--- src/rtl/backend_seq_pkg.sv ---
`default_nettype none
// ============================================================================
// Module   : backend_seq_pkg
// Purpose  : Shared types and constants for the backend power sequencer.
//            Holds the sequencer state encoding, the serial frame geometry,
//            the gain field positions and small delay helper functions.
// Ports    : none (package)
// Revision : 1.0 - initial release
// ============================================================================
package backend_seq_pkg;

  // Serial frame geometry: start bit + 5 data bits + parity bit.
  localparam int FRAME_BITS = 7;
  localparam int DATA_BITS  = 5;

  // Gain field positions inside the received data word.
  localparam int GA1_LSB = 0;
  localparam int GA1_W   = 2;
  localparam int GA2_LSB = 2;
  localparam int GA2_W   = 3;

  typedef enum logic [2:0] {
    S_IDLE     = 3'd0,
    S_VCO_WAIT = 3'd1,
    S_AMP_WAIT = 3'd2,
    S_RDY_WAIT = 3'd3,
    S_READY    = 3'd4
  } seq_state_t;

  // A zero delay still needs one edge to leave the state.
  function automatic int eff_dly(input int d);
    return (d < 1) ? 1 : d;
  endfunction

  function automatic int max3(input int a, input int b, input int c);
    int m;
    m = (a > b) ? a : b;
    return (m > c) ? m : c;
  endfunction

endpackage
`default_nettype wire

--- src/rtl/backend_serial_rx.sv ---
`default_nettype none
// ============================================================================
// Module   : backend_serial_rx
// Purpose  : Oversampled serial gain-frame receiver. Synchronizes i_sclk and
//            i_sdin into i_clk, detects sclk rising edges, hunts for a start
//            bit, collects 5 data bits plus even parity and guards against
//            stalled frames with an inter-edge timeout.
// Ports    : i_clk       - system clock
//            i_resetbAll - async active-low reset
//            i_sclk      - serial clock (asynchronous)
//            i_sdin      - serial data (asynchronous)
//            o_rx_valid  - one-cycle strobe, frame accepted
//            o_rx_data   - received data bits, valid with o_rx_valid
//            o_rx_err    - one-cycle strobe, parity error or timeout
// Revision : 1.0 - initial release
// ============================================================================
module backend_serial_rx
  import backend_seq_pkg::*;
#(
  parameter int SYNC_STAGES = 2,
  parameter int TIMEOUT     = 64
) (
  input  logic                 i_clk,
  input  logic                 i_resetbAll,
  input  logic                 i_sclk,
  input  logic                 i_sdin,
  output logic                 o_rx_valid,
  output logic [DATA_BITS-1:0] o_rx_data,
  output logic                 o_rx_err
);

  localparam int c_SYNC  = (SYNC_STAGES < 2) ? 2 : SYNC_STAGES;
  localparam int c_TO    = (TIMEOUT < 1) ? 1 : TIMEOUT;
  localparam int c_GAP_W = $clog2(c_TO + 1);
  localparam int c_CNT_W = $clog2(FRAME_BITS);

  logic [c_SYNC-1:0]    r_sclk_sync;
  logic [c_SYNC-1:0]    r_sdin_sync;
  logic                 r_sclk_prev;
  logic                 r_busy;
  logic [c_CNT_W-1:0]   r_bit_cnt;
  logic [DATA_BITS-1:0] r_data;
  logic [c_GAP_W-1:0]   r_gap;
  logic                 r_valid;
  logic                 r_err;

  logic w_sclk;
  logic w_sdin;
  logic w_rise;

  assign w_sclk = r_sclk_sync[c_SYNC-1];
  assign w_sdin = r_sdin_sync[c_SYNC-1];
  assign w_rise = w_sclk & ~r_sclk_prev;

  always_ff @(posedge i_clk or negedge i_resetbAll) begin
    if (!i_resetbAll) begin
      r_sclk_sync <= '0;
      r_sdin_sync <= '0;
      r_sclk_prev <= 1'b0;
    end else begin
      r_sclk_sync <= {r_sclk_sync[c_SYNC-2:0], i_sclk};
      r_sdin_sync <= {r_sdin_sync[c_SYNC-2:0], i_sdin};
      r_sclk_prev <= w_sclk;
    end
  end

  always_ff @(posedge i_clk or negedge i_resetbAll) begin
    if (!i_resetbAll) begin
      r_busy    <= 1'b0;
      r_bit_cnt <= '0;
      r_data    <= '0;
      r_gap     <= '0;
      r_valid   <= 1'b0;
      r_err     <= 1'b0;
    end else begin
      r_valid <= 1'b0;
      r_err   <= 1'b0;
      if (!r_busy) begin
        // Hunt: zeros are ignored, a sampled one is the start bit.
        r_gap <= '0;
        if (w_rise && w_sdin) begin
          r_busy    <= 1'b1;
          r_bit_cnt <= c_CNT_W'(1);
        end
      end else if (w_rise) begin
        r_gap <= '0;
        if (r_bit_cnt == c_CNT_W'(FRAME_BITS - 1)) begin
          // Parity sample: data plus parity must XOR to zero.
          r_busy    <= 1'b0;
          r_bit_cnt <= '0;
          if ((^r_data ^ w_sdin) == 1'b0) begin
            r_valid <= 1'b1;
          end else begin
            r_err <= 1'b1;
          end
        end else begin
          // Shift in from the top so the first data bit ends up in bit 0.
          r_data    <= {w_sdin, r_data[DATA_BITS-1:1]};
          r_bit_cnt <= r_bit_cnt + 1'b1;
        end
      end else if (r_gap == c_GAP_W'(c_TO - 1)) begin
        r_busy    <= 1'b0;
        r_bit_cnt <= '0;
        r_gap     <= '0;
        r_err     <= 1'b1;
      end else begin
        r_gap <= r_gap + 1'b1;
      end
    end
  end

  assign o_rx_valid = r_valid;
  assign o_rx_data  = r_data;
  assign o_rx_err   = r_err;

endmodule
`default_nettype wire

--- src/rtl/backend_power_sequencer.sv ---
`default_nettype none
// ============================================================================
// Module   : backend_power_sequencer
// Purpose  : Backend configuration and power-up sequencer. Latches amplifier
//            gain codes from serial frames and releases VCO reset, amplifier
//            resets and the ready flag after programmable i_clk delays.
//            Accepts reconfiguration while running.
// Ports    : i_clk       - system clock
//            i_resetbAll - async active-low reset
//            i_sclk      - serial clock (asynchronous)
//            i_sdin      - serial data
//            o_ready     - backend ready
//            o_resetb1   - amplifier 1 reset, active-low
//            o_gainA1    - amplifier 1 gain code
//            o_resetb2   - amplifier 2 reset, active-low
//            o_gainA2    - amplifier 2 gain code
//            o_resetbvco - VCO reset, active-low
//            o_frame_err - one-cycle pulse on rejected frame
// Revision : 1.0 - initial release
// ============================================================================
module backend_power_sequencer
  import backend_seq_pkg::*;
#(
  parameter int VCO_DLY     = 2,
  parameter int AMP_DLY     = 10,
  parameter int RDY_DLY     = 10,
  parameter int SYNC_STAGES = 2,
  parameter int TIMEOUT     = 64
) (
  input  logic             i_clk,
  input  logic             i_resetbAll,
  input  logic             i_sclk,
  input  logic             i_sdin,
  output logic             o_ready,
  output logic             o_resetb1,
  output logic [GA1_W-1:0] o_gainA1,
  output logic             o_resetb2,
  output logic [GA2_W-1:0] o_gainA2,
  output logic             o_resetbvco,
  output logic             o_frame_err
);

  localparam int c_VCO_EFF = eff_dly(VCO_DLY);
  localparam int c_AMP_EFF = eff_dly(AMP_DLY);
  localparam int c_RDY_EFF = eff_dly(RDY_DLY);
  localparam int c_MAX     = max3(c_VCO_EFF, c_AMP_EFF, c_RDY_EFF);
  localparam int c_CNT_W   = (c_MAX > 1) ? $clog2(c_MAX) : 1;

  // Counter is loaded with delay-1 on entry; leaving happens on the edge
  // that sees it at zero, so the output moves exactly DLY edges later.
  localparam logic [c_CNT_W-1:0] c_VCO_LOAD = c_CNT_W'(c_VCO_EFF - 1);
  localparam logic [c_CNT_W-1:0] c_AMP_LOAD = c_CNT_W'(c_AMP_EFF - 1);
  localparam logic [c_CNT_W-1:0] c_RDY_LOAD = c_CNT_W'(c_RDY_EFF - 1);

  logic                 w_rx_valid;
  logic [DATA_BITS-1:0] w_rx_data;
  logic                 w_rx_err;

  seq_state_t           r_state;
  logic [c_CNT_W-1:0]   r_cnt;
  logic                 r_ready;
  logic                 r_resetb_amp;
  logic                 r_resetbvco;
  logic [GA1_W-1:0]     r_gainA1;
  logic [GA2_W-1:0]     r_gainA2;
  logic                 r_frame_err;

  backend_serial_rx #(
    .SYNC_STAGES (SYNC_STAGES),
    .TIMEOUT     (TIMEOUT)
  ) u_rx (
    .i_clk       (i_clk),
    .i_resetbAll (i_resetbAll),
    .i_sclk      (i_sclk),
    .i_sdin      (i_sdin),
    .o_rx_valid  (w_rx_valid),
    .o_rx_data   (w_rx_data),
    .o_rx_err    (w_rx_err)
  );

  always_ff @(posedge i_clk or negedge i_resetbAll) begin
    if (!i_resetbAll) begin
      r_state      <= S_IDLE;
      r_cnt        <= '0;
      r_ready      <= 1'b0;
      r_resetb_amp <= 1'b0;
      r_resetbvco  <= 1'b0;
      r_gainA1     <= '0;
      r_gainA2     <= '0;
      r_frame_err  <= 1'b0;
    end else begin
      r_frame_err <= w_rx_err;
      if (w_rx_valid) begin
        r_gainA1 <= w_rx_data[GA1_LSB +: GA1_W];
        r_gainA2 <= w_rx_data[GA2_LSB +: GA2_W];
        case (r_state)
          S_IDLE, S_VCO_WAIT: begin
            r_state <= S_VCO_WAIT;
            r_cnt   <= c_VCO_LOAD;
          end
          default: begin
            // Reconfig: VCO keeps running, amplifiers re-sequence.
            r_state      <= S_AMP_WAIT;
            r_cnt        <= c_AMP_LOAD;
            r_resetb_amp <= 1'b0;
            r_ready      <= 1'b0;
          end
        endcase
      end else begin
        case (r_state)
          S_VCO_WAIT: begin
            if (r_cnt == '0) begin
              r_resetbvco <= 1'b1;
              r_state     <= S_AMP_WAIT;
              r_cnt       <= c_AMP_LOAD;
            end else begin
              r_cnt <= r_cnt - 1'b1;
            end
          end
          S_AMP_WAIT: begin
            if (r_cnt == '0) begin
              r_resetb_amp <= 1'b1;
              r_state      <= S_RDY_WAIT;
              r_cnt        <= c_RDY_LOAD;
            end else begin
              r_cnt <= r_cnt - 1'b1;
            end
          end
          S_RDY_WAIT: begin
            if (r_cnt == '0) begin
              r_ready <= 1'b1;
              r_state <= S_READY;
              r_cnt   <= '0;
            end else begin
              r_cnt <= r_cnt - 1'b1;
            end
          end
          default: begin
          end
        endcase
      end
    end
  end

  assign o_ready     = r_ready;
  assign o_resetb1   = r_resetb_amp;
  assign o_resetb2   = r_resetb_amp;
  assign o_resetbvco = r_resetbvco;
  assign o_gainA1    = r_gainA1;
  assign o_gainA2    = r_gainA2;
  assign o_frame_err = r_frame_err;

endmodule
`default_nettype wire

--- config.mk ---
export PLATFORM = ihp-sg13g2
export DESIGN_NAME = backend_power_sequencer
export DESIGN_NICKNAME = d
export VERILOG_FILES = /design/src/rtl/backend_seq_pkg.sv /design/src/rtl/backend_serial_rx.sv /design/src/rtl/backend_power_sequencer.sv
export SDC_FILE = /design/constraint.sdc
export NUM_CORES = 1
export LEC_CHECK = 0
export ABC_CLOCK_PERIOD_IN_PS = 800
export BUFFER_PORTS_ARGS = -buffer_cell sg13g2_buf_2
export CORE_MARGIN = 20
export CORE_UTILIZATION = 51
export CTS_CLUSTER_DIAMETER = 200
export DETAILED_ROUTE_END_ITERATION = 8
export MAX_ROUTING_LAYER = Metal4
export PLACE_DENSITY = 0.75
export SYNTH_ARGS = -nofsm -noshare
export SYNTH_HDL_FRONTEND = slang
export SYNTH_SLANG_ARGS = --single-unit
export TNS_END_PERCENT = 100
--- constraint.sdc ---
create_clock -name i_clk -period 0.8 [get_ports i_clk]
set_input_delay 0.16 -clock i_clk [delete_from_list [all_inputs] [get_ports i_clk]]
set_output_delay 0.16 -clock i_clk [all_outputs]
set_load 0.005 [all_outputs]
==> Yosys cells after proc, flatten, opt, wreduce, memory -nomap -nowiden <==
Index checks and enable logic that the tools add are counted.
{ "totals": {"output_inout_bits": 10, "in_bits": 4, "register_bits": 39} }
{ "classes": {"n_eq_ne": 10, "n_bitwise": 5, "reduce_logical": 18, "mux": 39, "n_addsub": 3} }
{ "op_table": {"columns": ["operator", "count"], "rows": [
  ["2-to-1 mux 3 bit", 9],
  ["2-to-1 mux 7 bit", 3],
  ["2-to-1 mux 1 bit", 20],
  ["2-to-1 mux 4 bit", 4],
  ["AND reduction 3 bit", 4],
  ["inequality test 3 x 2 -> 1 bit, second input constant", 3],
  ["one-hot mux 3 bit (3 select lines)", 1],
  ["one-hot mux 4 bit (2 select lines)", 1],
  ["nonzero test 2 bit", 4],
  ["adder 7 x 1 -> 7 bit, second input constant", 1],
  ["equality test 7 x 6 -> 1 bit, second input constant", 1],
  ["equality test 3 x 2 -> 1 bit, second input constant", 2],
  ["parity 5 bit", 1],
  ["logical NOT 4 bit", 1],
  ["AND reduction 4 bit", 1],
  ["nonzero test 4 bit", 1],
  ["OR reduction 2 bit", 2],
  ["subtractor 4 x 1 -> 4 bit, second input constant", 1],
  ["adder 3 x 1 -> 3 bit, second input constant", 1],
  ["equality test 3 x 1 -> 1 bit, second input constant", 1],
  ["equality test 3 bit, second input constant", 1],
  ["logical NOT 3 bit", 1],
  ["inequality test 3 bit, second input constant", 1],
  ["inverter 1 bit", 3],
  ["7 further kinds", 7]
]} }

==> Longest topological paths before layout <==
Gate-level depths: netlist of run 1.
{ "depth": {"ltp_word": 6, "ltp_mapped": 5, "depth_no_buf": 4} }

==> Cells and area by module <==
From an unflattened synthesis of run 1, not the netlist that was laid out.
{ "hier_totals": {"cells_unflattened": 148, "area_unflattened_um2": 3138.9} }
{ "modules_own_cells": {"columns": ["mod", "instances", "area_each_um2", "cells_per_inst"], "rows": [
  ["backend_serial_rx", 1, 1781.7, 79],
  ["backend_power_sequencer", 1, 1357.2, 69]
]} }

==> Worst setup path after synthesis of run 1 <==
OpenSTA, ideal clock, no wires.
{ "synth_path": {"kind": "flip-flop to flip-flop", "startpoint": "register r_cnt[0]", "endpoint": "register r_state[0]", "required_time_ps": 677, "path_stages_with_launch": 5, "path_slack_ps": -115, "t_arrival_ps": 792, "path_cell_list": "dfrbpq_1 nor4_2 nand2_2 mux2_1 a21oi_2"} }
{ "synth_via": {"elab_chain_len": 3} }
{ "synth_lines": {"columns": ["item", "line_no", "rtl"], "rows": [
  ["start, declared", "backend_power_sequencer.sv:60", "logic [c_CNT_W-1:0] r_cnt;"],
  ["start signal, assigned", "backend_power_sequencer.sv:99", "r_cnt <= c_VCO_LOAD;"],
  ["start signal, assigned", "backend_power_sequencer.sv:104", "r_cnt <= c_AMP_LOAD;"],
  ["start signal, assigned", "backend_power_sequencer.sv:115", "r_cnt <= c_AMP_LOAD;"],
  ["logical NOT 4 bit *", "backend_power_sequencer.sv:112, backend_power_sequencer.sv:121, backend_power_sequencer.sv:130", null],
  ["inequality test 3 x 2 -> 1 bit (no line)", null, null],
  ["AND reduction 4 bit (no line) *", null, null],
  ["end signal, assigned", "backend_power_sequencer.sv:114", "r_state <= S_AMP_WAIT;"],
  ["end signal, assigned", "backend_power_sequencer.sv:123", "r_state <= S_RDY_WAIT;"],
  ["end signal, assigned", "backend_power_sequencer.sv:132", "r_state <= S_READY;"],
  ["end, declared", "backend_power_sequencer.sv:59", "seq_state_t r_state;"]
]} }
Mark *: on every way between the ends. The rest lies on a longest branch, timed or not.
A chain may end at the register's enable or synchronous reset.

==> Final worst setup path of run 1 <==
{ "layout_path": {"startpoint": "register r_cnt[1]", "endpoint": "register r_cnt[3]"} }
{ "layout_via": {"elab_chain_len": 4} }
{ "layout_lines": {"columns": ["item", "line_no", "rtl"], "rows": [
  ["subtractor 4 x 1 -> 4 bit / logical NOT 4 bit (equally long branches)", null, null],
  ["2-to-1 mux 4 bit (on tied branches)", "backend_power_sequencer.sv:112, backend_power_sequencer.sv:121, backend_power_sequencer.sv:130", null],
  ["one-hot mux 4 bit (2 select lines) *", "backend_power_sequencer.sv:110", "case (r_state)"],
  ["2-to-1 mux 4 bit *", "backend_power_sequencer.sv:93", "if (w_rx_valid) begin"]
]} }
Marks and branches as above.

==> results of run 1 <==
==> what timing repair did <==
item	4_1_cts	5_1_grt
resized for setup	11	15
pin swaps	7	16
endpoints found under the setup margin	21	28
hold buffers	0	0
setup buffers	1	4
gates cloned	0	0
==> cells by family after synthesis <==
logic type             share of synthesized area
multiplexers                              0.0686
buffers and inverters                     0.0263
XOR/XNOR                                  0.0457
AO/OA/AOI/OAI                             0.0697
AND/OR/NAND/NOR                            0.188
flip-flops                                 0.602
==> worst min path at each step <==
stage | start | endpoint | slack [ns] | cells after the start
floorplan | u_rx.o_rx_err | o_frame_err | 0.18 | 0
global placement | u_rx.r_sdin_sync[0] | u_rx.r_sdin_sync[1] | 0.18 | 0
detailed placement | u_rx.r_sdin_sync[0] | u_rx.r_sdin_sync[1] | 0.19 | 0
CTS | i_sdin | u_rx.r_sdin_sync[0] | 0.02 | 1
global route | i_sdin | u_rx.r_sdin_sync[0] | 0.001 | 1
finish | i_sdin | u_rx.r_sdin_sync[0] | 0.02 | 1
==> through the flow <==
step                instance area (um2)  utilization  TNS [ns]
floorplan                          3180            -    -0.296
global placement                   3630        0.610   -0.0339
detailed placement                 3630        0.610    -0.283
CTS                                3840        0.645    -0.320
global route                       3930        0.661     -1.57
finish                             3930        0.661    -0.594
==> cell usage in the layout, fill, tap and decap left out, types with 5 or more instances in the layout <==
cell,synthesis,routed
sg13g2_buf_2,0,24
sg13g2_buf_1,3,39
sg13g2_inv_1,6,6
sg13g2_mux2_1,12,12
sg13g2_a22oi_1,5,5
sg13g2_nor2_1,14,12
sg13g2_dfrbpq_2,0,10
sg13g2_buf_4,1,12
sg13g2_nand3_1,5,5
sg13g2_dfrbpq_1,39,29
sg13g2_a21oi_1,6,5
sg13g2_nand2_1,10,8
sg13g2_xnor2_1,7,7
sg13g2_o21ai_1,8,8
sg13g2_nand2b_1,7,6
==> worst max-delay path, cell delays in order, from the launching register on <==
cell and delay, ns:
sg13g2_dfrbpq_2 0.19, sg13g2_nor4_2 0.15, sg13g2_buf_4 0.15, sg13g2_nand4_1 0.17, sg13g2_nand4_1 0.09
==> area by class of cell <==
| class | instances | area (um2) |
|---|---|---|
| clock inverter | 1 | 5.44 |
| sequential | 39 | 1930 |
| multi-input combinational | 107 | 1230 |
| inverter | 8 | 49.0 |
| timing repair buffer | 62 | 548 |
| clock buffer | 15 | 174 |
| fill | 277 | 2020 |
==> registers in the layout (all words and copies together), names as in the netlist <==
signal and cells:
u_rx.r_gap 7, u_rx.o_rx_data 5, r_cnt 4, o_gainA2 3, r_state 3, u_rx.r_bit_cnt 3, o_gainA1 2, u_rx.r_sclk_sync 2
u_rx.r_sdin_sync 2, o_frame_err 1, o_ready 1, o_resetb1 1, o_resetbvco 1, u_rx.o_rx_err 1, u_rx.o_rx_valid 1, u_rx.r_busy 1
u_rx.r_sclk_prev 1
==> where the power goes <==
| part | internal, mW | total (mW) | switching, mW |
|---|---|---|---|
| Clock | 0.499 | 0.930 | 0.430 |
| Sequential | 3.31 | 3.54 | 0.225 |
| Combinational | 0.856 | 1.65 | 0.790 |
| Total | 4.67 | 6.12 | 1.45 |
==> per-layer routing <==
layer	GRT usage	wire, um
Metal2	0.135	2810
Metal3	0.0732	1990
Metal4	0	105
Metal5	-	0
==> impl_table.tex, run 1 <==
\begin{tabular}{lr}
\hline
Metric & Value \\
\hline
\multicolumn{2}{l}{\textbf{Floorplanning}} \\
Starting density of the core & 0.533 \\
Area of the die & 14,100 um2 \\
Row Count & 20 \\
Die outline height & 119 um \\
Count of pins on the block boundary & 14 \\
Die X & 119 um \\
Core outline area & 5950 um2 \\
Tapcells & 0 \\
\multicolumn{2}{l}{\textbf{Yosys}} \\
Flop and latch count out of synthesis & 39 \\
Library cell with the largest summed area after synthesis & sg13g2\_dfrbpq\_1 \\
Prevailing post-synth register cell & sg13g2\_dfrbpq\_1 \\
Number of nets in the synthesized netlist & 162 \\
Most frequent cells after synthesis & 39 x sg13g2\_dfrbpq\_1, 14 x sg13g2\_nor2\_1, 12 x sg13g2\_mux2\_1 \\
Synth area leaders & sg13g2\_dfrbpq\_1 60\%, sg13g2\_mux2\_1 6.9\%, sg13g2\_nor2\_1 3.2\%, sg13g2\_xnor2\_1 3.2\%, sg13g2\_nand2\_1 2.3\% \\
Per-instance average area after synthesis & 20.1 um2 \\
Synth Cell Area & 3170 um2 \\
Mapped Cells & 158 \\
Post-synthesis sequential area ratio & 0.602 \\
Count of unique library cells instantiated by Yosys & 32 \\
Top-count cell post-synth & sg13g2\_dfrbpq\_1 \\
Share of the synthesized area in the top cell type & 0.602 \\
Warning count from the yosys run & 1 \\
\multicolumn{2}{l}{\textbf{Clock tree}} \\
Number of buffers added by the clock tree synthesis step & 9 \\
Clock sink total & 39 \\
Clock Pin Slew Worst Setup and Hold Paths & 0.04 ns \\
H-tree levels & 3 \\
Clk root buf & sg13g2\_buf\_4 \\
Insertion delay of the later-clocked pin in the worst-skew pair & 0.22 ns \\
Buffer depth of the longest clock path & 2 \\
CTS tree & done \\
\multicolumn{2}{l}{\textbf{STA}} \\
Transition time at the pin with the least slew margin & 0.183 ns \\
Final setup viols & 17 \\
Worst slew slack as a fraction of its limit & 0.927 \\
Final number of hold-violating endpoints & 0 \\
Pins over their fanout limit & 0 \\
Final Skew & 0.00363 ns \\
Share of the clock period used by the worst path & 1.10 \\
Fin worst setup slack & -0.0798 ns \\
Shortest clock period the worst path allows after layout & 0.880 ns \\
Worst slack on hold paths & 0.0226 ns \\
Number of max-slew violations in the final report & 0 \\
Fmax achieved & 1.14 GHz \\
Unrepaired setup endpoints after global routing & yes \\
\multicolumn{2}{l}{\textbf{Critical path}} \\
Category of the most critical setup path & reg2reg \\
Critical-path maximum fanout & 8 \\
Launch point of the worst path & r\_cnt[1] \\
Kind of capture point of the worst setup path & register \\
Worst reg-to-reg path cell count & 4 \\
Terminus of the critical flop-to-flop path & r\_cnt[3] \\
CP startpoint kind & register \\
Worst reg2reg path startpoint & r\_cnt[1] \\
Data required time of the worst path & 0.89 ns \\
Worst-case register-to-register setup slack & -0.08 ns \\
Data arrival at the endpoint of the critical path & 0.97 ns \\
Critical path endpoint & r\_cnt[3] \\
\multicolumn{2}{l}{\textbf{Placement}} \\
Setup slack after placement & -0.0526 ns \\
RePlAce Congestion & 0.593 \\
HPWL Detailed & 3.57 mm \\
Number of cells in the design after placement & 212 \\
Total of buffers placed on input and output ports & 13 \\
\multicolumn{2}{l}{\textbf{Layout}} \\
Ratio of cells with drive above 1 in the final layout & 0.284 \\
Non-filler cells, final & 232 \\
\# diodes & 0 \\
\# nets final & 231 \\
Area Overhead vs Synth & 23.9\% \\
\multicolumn{2}{l}{\textbf{Drt}} \\
Count of vias placed by the detailed router & 1,349 \\
Drt first pass iters & 4 \\
Detailed Route Iter0 Violations & 92 \\
Total Routed Length & 4.90 mm \\
DR DRC count & 0 \\
Per-cell routed wire length & 21.1 um \\
Via-to-Cell Ratio & 5.81 \\
Antenna viol nets, final & 0 \\
\multicolumn{2}{l}{\textbf{Run status}} \\
Violated checks & setup timing \\
Result of the run & complete, but fails checks \\
\multicolumn{2}{l}{\textbf{Flow run}} \\
Number of maximum-capacitance constraint violations & 0 \\
\multicolumn{2}{l}{\textbf{Global routing}} \\
Via count of the first global-routing pass & 1,359 \\
Pin count of the biggest net entering global routing & 9 \\
Wire length of the first global-routing pass & 7.83 mm \\
Overall fraction of global-route tracks in use & 0.0697 \\
Grt ovf & 0 \\
Antenna violations before repair & 0 \\
\multicolumn{2}{l}{\textbf{Power and ir drop}} \\
Reported leakage power & 153 nW \\
Worst VDD drop & 9.36 mV \\
Power Dens Cells & 1560 nW/um2 \\
Total power after layout & 6.12 mW \\
\multicolumn{2}{l}{\textbf{Worst hold path}} \\
HP Class & in2reg \\
\hline
\end{tabular}
Note: power is estimated with default switching activity, not from simulation.
==> run 2: changes to the inputs <==
--- a/config.mk
+++ b/config.mk
@@ -5,6 +5,7 @@
 export SDC_FILE = /design/constraint.sdc
 export NUM_CORES = 1
 export LEC_CHECK = 0
+export ABC_AREA = 1
 export ABC_CLOCK_PERIOD_IN_PS = 800
 export BUFFER_PORTS_ARGS = -buffer_cell sg13g2_buf_2
 export CORE_MARGIN = 20
==> run 2 against run 1 <==
  * Hold slack about the same
  * Flip-flop and latch count did not move
  * Die area is 2.4% lower
  * Critical path type unchanged
  * Sequential power is essentially flat
  * Clock power is 1% higher
  * Worst setup slack worse by 0.040 ns
  * Synthesized cell count up 12%
  * Design area is 2.7% higher
  * The run still ends with setup timing unresolved
  * Critical path depth rose by 3
  * Via count rose by 15%
  * Largest cell class unchanged
  * Global-route usage increased by 1.2 points
  * Final cell count increased by 16%
==> impl_table.tex, run 2 <==
\begin{tabular}{lr}
\hline
Metric & Value \\
\hline
\multicolumn{2}{l}{\textbf{STA}} \\
Final Skew & 0.00577 ns \\
Worst slew slack as a fraction of its limit & 0.905 \\
Total negative slack & -1.48 ns \\
Pins over their fanout limit & 0 \\
Shortest clock period the worst path allows after layout & 0.920 ns \\
Transition time at the pin with the least slew margin & 0.237 ns \\
Number of max-slew violations in the final report & 0 \\
Final number of hold-violating endpoints & 0 \\
Unrepaired setup endpoints after global routing & yes \\
Share of the clock period used by the worst path & 1.15 \\
Final setup viols & 23 \\
Fin worst setup slack & -0.120 ns \\
Fmax achieved & 1.09 GHz \\
Worst slack on hold paths & 0.0226 ns \\
\multicolumn{2}{l}{\textbf{Drt}} \\
Drt first pass iters & 4 \\
Total Routed Length & 5.87 mm \\
Per-cell routed wire length & 21.7 um \\
DR WL Metal3 & 2.19 mm \\
Detailed Route Iter0 Violations & 90 \\
Detail Route Metal4 WL & 348 um \\
Via-to-Cell Ratio & 5.75 \\
DR DRC count & 0 \\
Metal2 Routed Length & 3.33 mm \\
Antenna viol nets, final & 0 \\
Count of vias placed by the detailed router & 1,553 \\
\multicolumn{2}{l}{\textbf{Critical path}} \\
Worst reg-to-reg path cell count & 7 \\
Worst path top cell family by delay & simple AND/OR/NAND/NOR gates \\
CP startpoint kind & register \\
Slowest library cell on the worst path & sg13g2\_dfrbpq\_1 \\
Cell Chain, Critical Path & inv\_1, nand2\_2, nor2\_2, nor2\_1, nor2\_2, buf\_2, o21ai\_1 \\
Cell depth of the worst setup path & 7 \\
Delay of the slowest critical-path stage & 0.19 ns \\
Number of buffer and inverter stages on the critical path & 2 \\
Most common cell type on the critical path & sg13g2\_nor2\_2 \\
Data required time of the worst path & 0.90 ns \\
Worst-case register-to-register setup slack & -0.12 ns \\
Data arrival at the endpoint of the critical path & 1.02 ns \\
Category of the most critical setup path & reg2reg \\
Kind of capture point of the worst setup path & register \\
Critical-path maximum fanout & 5 \\
\multicolumn{2}{l}{\textbf{Clock tree}} \\
Clock sink total & 39 \\
Number of buffers added by the clock tree synthesis step & 9 \\
Clock Pin Slew Worst Setup and Hold Paths & 0.04 ns \\
Insertion delay of the later-clocked pin in the worst-skew pair & 0.22 ns \\
Buffer depth of the longest clock path & 2 \\
CTS tree & done \\
Clk root buf & sg13g2\_buf\_4 \\
H-tree levels & 3 \\
Number of buffers inserted for hold repair after clock tree synthesis & 0 \\
\multicolumn{2}{l}{\textbf{Worst hold path}} \\
Worst hold path depth & 1 \\
HP Class & in2reg \\
\multicolumn{2}{l}{\textbf{Power and ir drop}} \\
Power Dens Cells & 1580 nW/um2 \\
Part of the total power dissipated in combinational logic & 0.294 \\
Part of the total power dissipated in sequential elements & 0.559 \\
Switching power summed over all nets & 1.68 mW \\
Proportion of power drawn by the clock network & 0.148 \\
Reported leakage power & 124 nW \\
Sw Ratio & 0.264 \\
Worst VDD drop & 7.95 mV \\
Internal power & 4.70 mW \\
\multicolumn{2}{l}{\textbf{Global routing}} \\
Overall fraction of global-route tracks in use & 0.0820 \\
Grt ovf & 0 \\
Via count of the first global-routing pass & 1,573 \\
Wire length of the first global-routing pass & 9.19 mm \\
Antenna violations before repair & 0 \\
Pin count of the biggest net entering global routing & 9 \\
\multicolumn{2}{l}{\textbf{Yosys}} \\
Flop and latch count out of synthesis & 39 \\
Synth area leaders & sg13g2\_dfrbpq\_1 62\%, sg13g2\_nor2\_1 6.2\%, sg13g2\_nand2\_1 4.7\%, sg13g2\_inv\_1 4.6\%, sg13g2\_o21ai\_1 4.2\% \\
Synth Cell Area & 3060 um2 \\
Prevailing post-synth register cell & sg13g2\_dfrbpq\_1 \\
Number of nets in the synthesized netlist & 181 \\
Mapped Cells & 177 \\
Post-synthesis sequential area ratio & 0.625 \\
Most frequent cells after synthesis & 39 x sg13g2\_dfrbpq\_1, 26 x sg13g2\_inv\_1, 26 x sg13g2\_nor2\_1 \\
Per-instance average area after synthesis & 17.3 um2 \\
Warning count from the yosys run & 1 \\
Count of unique library cells instantiated by Yosys & 22 \\
Top-count cell post-synth & sg13g2\_dfrbpq\_1 \\
Library cell with the largest summed area after synthesis & sg13g2\_dfrbpq\_1 \\
Share of the synthesized area in the top cell type & 0.625 \\
\multicolumn{2}{l}{\textbf{Floorplanning}} \\
Tapcells & 0 \\
Area of the die & 13,800 um2 \\
Starting density of the core & 0.554 \\
Row Count & 19 \\
Core outline area & 5520 um2 \\
Die X & 117 um \\
Die outline height & 117 um \\
Count of pins on the block boundary & 14 \\
\multicolumn{2}{l}{\textbf{Layout}} \\
Register name with the most flops & u\_rx.r\_gap \\
\# diodes & 0 \\
Ratio of cells with drive above 1 in the final layout & 0.337 \\
\# nets final & 269 \\
Fillcell total & 225 \\
Max FFs per register & 7 \\
Most common cell after layout, fill and taps aside & sg13g2\_buf\_1 \\
Area Overhead vs Synth & 32.1\% \\
Commonest non-fill, non-tap cells in the layout & 59 x sg13g2\_buf\_1, 32 x sg13g2\_dfrbpq\_1, 24 x sg13g2\_buf\_2 \\
Final cell area excluding filler cells & 4040 um2 \\
\multicolumn{2}{l}{\textbf{Placement}} \\
RePlAce Congestion & 0.581 \\
Placement-stage cell area & 3500 um2 \\
HPWL Detailed & 3.62 mm \\
Total of buffers placed on input and output ports & 13 \\
\multicolumn{2}{l}{\textbf{Flow run}} \\
Number of maximum-capacitance constraint violations & 0 \\
\multicolumn{2}{l}{\textbf{Run status}} \\
Result of the run & complete, but fails checks \\
Violated checks & setup timing \\
\hline
\end{tabular}
==> run 2: cell count changes after synthesis, sizes merged, moves of 6 or more <==
cell	before	now
o21ai	8	14
nor2	15	27
nand2	11	23
nor3	5	13
mux2	12	1
inv	8	27
==> run 2: power by group through the flow <==
stage | Sequential (mW) | Combinational, mW | Clock [mW]
after floorplan | 3.55 | 0.844 | 0
after detailed placement | 3.57 | 1.39 | 0
final | 3.57 | 1.87 | 0.942
after global routing | 3.60 | 2.07 | 1.04
after CTS | 3.55 | 1.69 | 0.958
after global placement | 3.54 | 1.34 | 0
==> run 2: logic make-up after synthesis <==
family	share of synthesized area
muxes	0.00593
DFF	0.625
and+or+nand+nor	0.202
buffers and inverters	0.0582
AOI/OAI and AO/OA	0.0854
xor gates and xnor gates	0.0237
==> run 2: repair_timing <==
action,CTS,global route
endpoints found under the setup margin,23,27
endpoints found under the hold margin,0,0
pin swaps,11,10
gates resized for setup,25,28
setup buffers,22,6
==> run 2: cell type report <==
class	instances	area, um2	area share
clock buffer	15	174	0.0431
multi-input combinational	108	1120	0.276
clock inverter	1	5.44	0.00135
inverter	27	165	0.0409
sequential	39	1920	0.476
timing repair buffer	80	655	0.162
==> run 2: final timing paths <==
kind / from / end
setup reg to reg: r_cnt[2] / r_state[2]
hold / removal: i_sdin / u_rx.r_sdin_sync[0]
max in group asynchronous: i_resetbAll / o_gainA1[0]
min in group asynchronous: i_resetbAll / u_rx.r_busy
hold reg to reg: u_rx.r_sdin_sync[0] / u_rx.r_sdin_sync[1]
setup / recovery: r_cnt[2] / r_state[2]
==> run 2: per-layer routing <==
layer | vias up | global-route usage | part of all wire
Metal1 | 789 | - | -
Metal4 | 0 | 0.00788 | 0.059
Metal3 | 58 | 0.0817 | 0.37
Metal2 | 706 | 0.157 | 0.57
Metal5 | - | - | 0
==> run 2: metrics by stage <==
step	utilization	power [mW]	worst slack [ns]	std cells
global route	0.732	6.71	-0.188	270
detailed placement	0.635	4.96	-0.0822	229
floorplan	-	4.40	-0.0495	177
finish	0.732	6.38	-0.120	270
CTS	0.711	6.20	-0.0511	267
global placement	0.635	4.88	-0.0317	229
==> run 2: worst register-to-register path: cells and delay by family (launching register included) <==
family                 cells  stage delay, ns
AND/OR/NAND/NOR            4            0.34
buffers and inverters      2            0.21
flip-flops                 1            0.19
AO/OA/AOI/OAI              1            0.06
==> run 3: changes to the inputs <==
--- a/config.mk
+++ b/config.mk
@@ -12,6 +12,7 @@
 export CORE_UTILIZATION = 51
 export CTS_CLUSTER_DIAMETER = 200
 export DETAILED_ROUTE_END_ITERATION = 8
+export GPL_TIMING_DRIVEN = 0
 export MAX_ROUTING_LAYER = Metal4
 export PLACE_DENSITY = 0.75
 export SYNTH_ARGS = -nofsm -noshare
==> run 3 against run 2 <==
  * The run still ends with setup timing unresolved
  * Register-to-register slack improved by 0.03 ns
  * Non-clock buffer count fell by 21
  * Clock power rose by 0.5%
  * Largest cell class unchanged
  * Die area did not move
  * Worst setup slack improved by 0.027 ns
  * Sequential power rose by 2%
  * Flip-flop and latch count did not move
  * Global-route usage fell by 0.52 points
  * First-iteration DRC count fell by 17%
==> impl_table.tex, run 3 (same netlist as run 2, synthesis figures left out) <==
\begin{tabular}{lr}
\hline
Metric & Value \\
\hline
\multicolumn{2}{l}{\textbf{Critical path}} \\
Worst reg-to-reg path cell count & 7 \\
Data required time of the worst path & 0.90 ns \\
Worst reg2reg path startpoint & r\_cnt[2] \\
Data arrival at the endpoint of the critical path & 1.00 ns \\
Cell Chain, Critical Path & inv\_1, nand2\_2, nor2\_2, nor2\_2, nor2\_2, buf\_1, a21oi\_2 \\
Critical-path maximum fanout & 7 \\
CP startpoint kind & register \\
Kind of capture point of the worst setup path & register \\
Most common cell type on the critical path & sg13g2\_nor2\_2 \\
Delay of the slowest critical-path stage & 0.19 ns \\
Terminus of the critical flop-to-flop path & r\_cnt[1] \\
Worst-case register-to-register setup slack & -0.09 ns \\
Launch point of the worst path & r\_cnt[2] \\
Category of the most critical setup path & reg2reg \\
Slowest library cell on the worst path & sg13g2\_dfrbpq\_1 \\
\multicolumn{2}{l}{\textbf{Layout}} \\
Max FFs per register & 7 \\
Register name with the most flops & u\_rx.r\_gap \\
Area occupied by multi-input gates & 1110 um2 \\
\# diodes & 0 \\
Footprint of the flip-flops and latches & 1930 um2 \\
Area Overhead vs Synth & 29.3\% \\
\# nets final & 248 \\
Ratio of cells with drive above 1 in the final layout & 0.357 \\
Commonest non-fill, non-tap cells in the layout & 42 x sg13g2\_buf\_1, 26 x sg13g2\_dfrbpq\_1, 19 x sg13g2\_inv\_1 \\
Fillcell total & 242 \\
Final cell area excluding filler cells & 3950 um2 \\
Most common cell after layout, fill and taps aside & sg13g2\_buf\_1 \\
\multicolumn{2}{l}{\textbf{Global routing}} \\
Pin count of the biggest net entering global routing & 9 \\
Via count of the first global-routing pass & 1,466 \\
Overall fraction of global-route tracks in use & 0.0767 \\
Antenna violations before repair & 0 \\
Grt ovf & 0 \\
Wire length of the first global-routing pass & 8.51 mm \\
\multicolumn{2}{l}{\textbf{Drt}} \\
Drt first pass iters & 4 \\
Detailed Route Iter0 Violations & 75 \\
Via-to-Cell Ratio & 5.72 \\
Per-cell routed wire length & 21.0 um \\
DR DRC count & 0 \\
Count of vias placed by the detailed router & 1,424 \\
Antenna viol nets, final & 0 \\
Total Routed Length & 5.22 mm \\
\multicolumn{2}{l}{\textbf{Placement}} \\
HPWL Detailed & 3.33 mm \\
Total of buffers placed on input and output ports & 13 \\
RePlAce Congestion & 0.580 \\
Placement-stage cell area & 3260 um2 \\
\multicolumn{2}{l}{\textbf{Floorplanning}} \\
Count of pins on the block boundary & 14 \\
Die X & 117 um \\
Row Count & 19 \\
Area of the die & 13,800 um2 \\
Die outline height & 117 um \\
Starting density of the core & 0.554 \\
Tapcells & 0 \\
Core outline area & 5520 um2 \\
\multicolumn{2}{l}{\textbf{Flow run}} \\
Number of maximum-capacitance constraint violations & 0 \\
\multicolumn{2}{l}{\textbf{Clock tree}} \\
Number of buffers added by the clock tree synthesis step & 9 \\
H-tree levels & 3 \\
CTS tree & done \\
Clock Pin Slew Worst Setup and Hold Paths & 0.04 ns \\
Insertion delay of the later-clocked pin in the worst-skew pair & 0.22 ns \\
Clk root buf & sg13g2\_buf\_4 \\
Clock sink total & 39 \\
Buffer depth of the longest clock path & 2 \\
\multicolumn{2}{l}{\textbf{STA}} \\
Fmax achieved & 1.12 GHz \\
Transition time at the pin with the least slew margin & 0.238 ns \\
Shortest clock period the worst path allows after layout & 0.892 ns \\
Share of the clock period used by the worst path & 1.12 \\
Pins over their fanout limit & 0 \\
Final number of hold-violating endpoints & 0 \\
Unrepaired setup endpoints after global routing & yes \\
Final setup viols & 19 \\
Total negative slack & -0.952 ns \\
Final Skew & 0.00404 ns \\
Number of max-slew violations in the final report & 0 \\
Fin worst setup slack & -0.0924 ns \\
Worst slew slack as a fraction of its limit & 0.905 \\
\multicolumn{2}{l}{\textbf{Run status}} \\
Result of the run & complete, but fails checks \\
Violated checks & setup timing \\
\multicolumn{2}{l}{\textbf{Worst hold path}} \\
Beginning of the worst hold path & u\_rx.r\_sclk\_sync[0] \\
HP Class & reg2reg \\
Worst min-delay path endpoint & u\_rx.r\_sclk\_sync[1] \\
Worst hold path depth & 0 \\
\multicolumn{2}{l}{\textbf{Power and ir drop}} \\
Worst VDD drop & 14.6 mV \\
Reported leakage power & 126 nW \\
Power Dens Cells & 1590 nW/um2 \\
\hline
\end{tabular}
## run 3: final cells by class
cell class | instances | share of cell area
inverter | 27 | 0.0450
clock buffer | 15 | 0.0441
sequential | 39 | 0.489
multi-input combinational | 108 | 0.280
clock inverter | 1 | 0.00138
buffer | 3 | 0.00964
timing repair buffer | 56 | 0.131
## run 3: timing repair
item / CTS / global route
gates resized for setup: 26 / 34
hold buffers: 0 / 2
hold endpoints to repair: 0 / 2
gates cloned: 0 / 0
setup endpoints to repair: 17 / 30
pin swaps: 12 / 16
setup buffers: 25 / 11
## run 3: worst max path at each step
stage / endpoint / slack, ns / cells past startpoint
after floorplan: u_rx.o_rx_err / -0.05 / 6
after global placement: u_rx.o_rx_err / -0.16 / 6
after detailed placement: u_rx.o_rx_data[4] / -0.26 / 8
after CTS: r_cnt[1] / -0.08 / 7
after global routing: u_rx.r_bit_cnt[0] / -0.16 / 7
final: r_cnt[1] / -0.09 / 7
## run 3: metrics by stage
| step | hold WS [ns] | instances | total power, mW | worst slack [ns] | util |
|---|---|---|---|---|---|
| 2_1_floorplan | 0.184 | 177 | 4.40 | -0.0495 | - |
| 3_3_place_gp | 0.185 | 190 | 4.68 | -0.165 | 0.581 |
| 3_5_place_dp | 0.184 | 198 | 4.76 | -0.264 | 0.591 |
| 4_1_cts | 0.0123 | 237 | 5.94 | -0.0833 | 0.675 |
| 5_1_grt | 0.204 | 249 | 6.61 | -0.159 | 0.717 |
| 6_report | 0.192 | 249 | 6.30 | -0.0924 | 0.717 |
## run 3: worst max-delay path: cells and delay by family, from the launching register on
family	cells	cell delay, ns
AOI/OAI and AO/OA	1	0.03
buffers and inverters	2	0.19
DFF	1	0.19
and+or+nand+nor	4	0.36
## run 3: where the power goes
group	internal, mW	total, mW	switching, mW
combinational	0.770	1.70	0.934
clock	0.500	0.947	0.448
sequential	3.39	3.65	0.254
total	4.66	6.30	1.64
## run 3: metal layers
metal   vias to the layer above  wire (um)  GRT usage
Metal5                        -          0          -
Metal4                        0        207    0.00308
Metal3                       36       1960     0.0760
Metal2                      651       3050      0.151
Metal1                      737          -          -
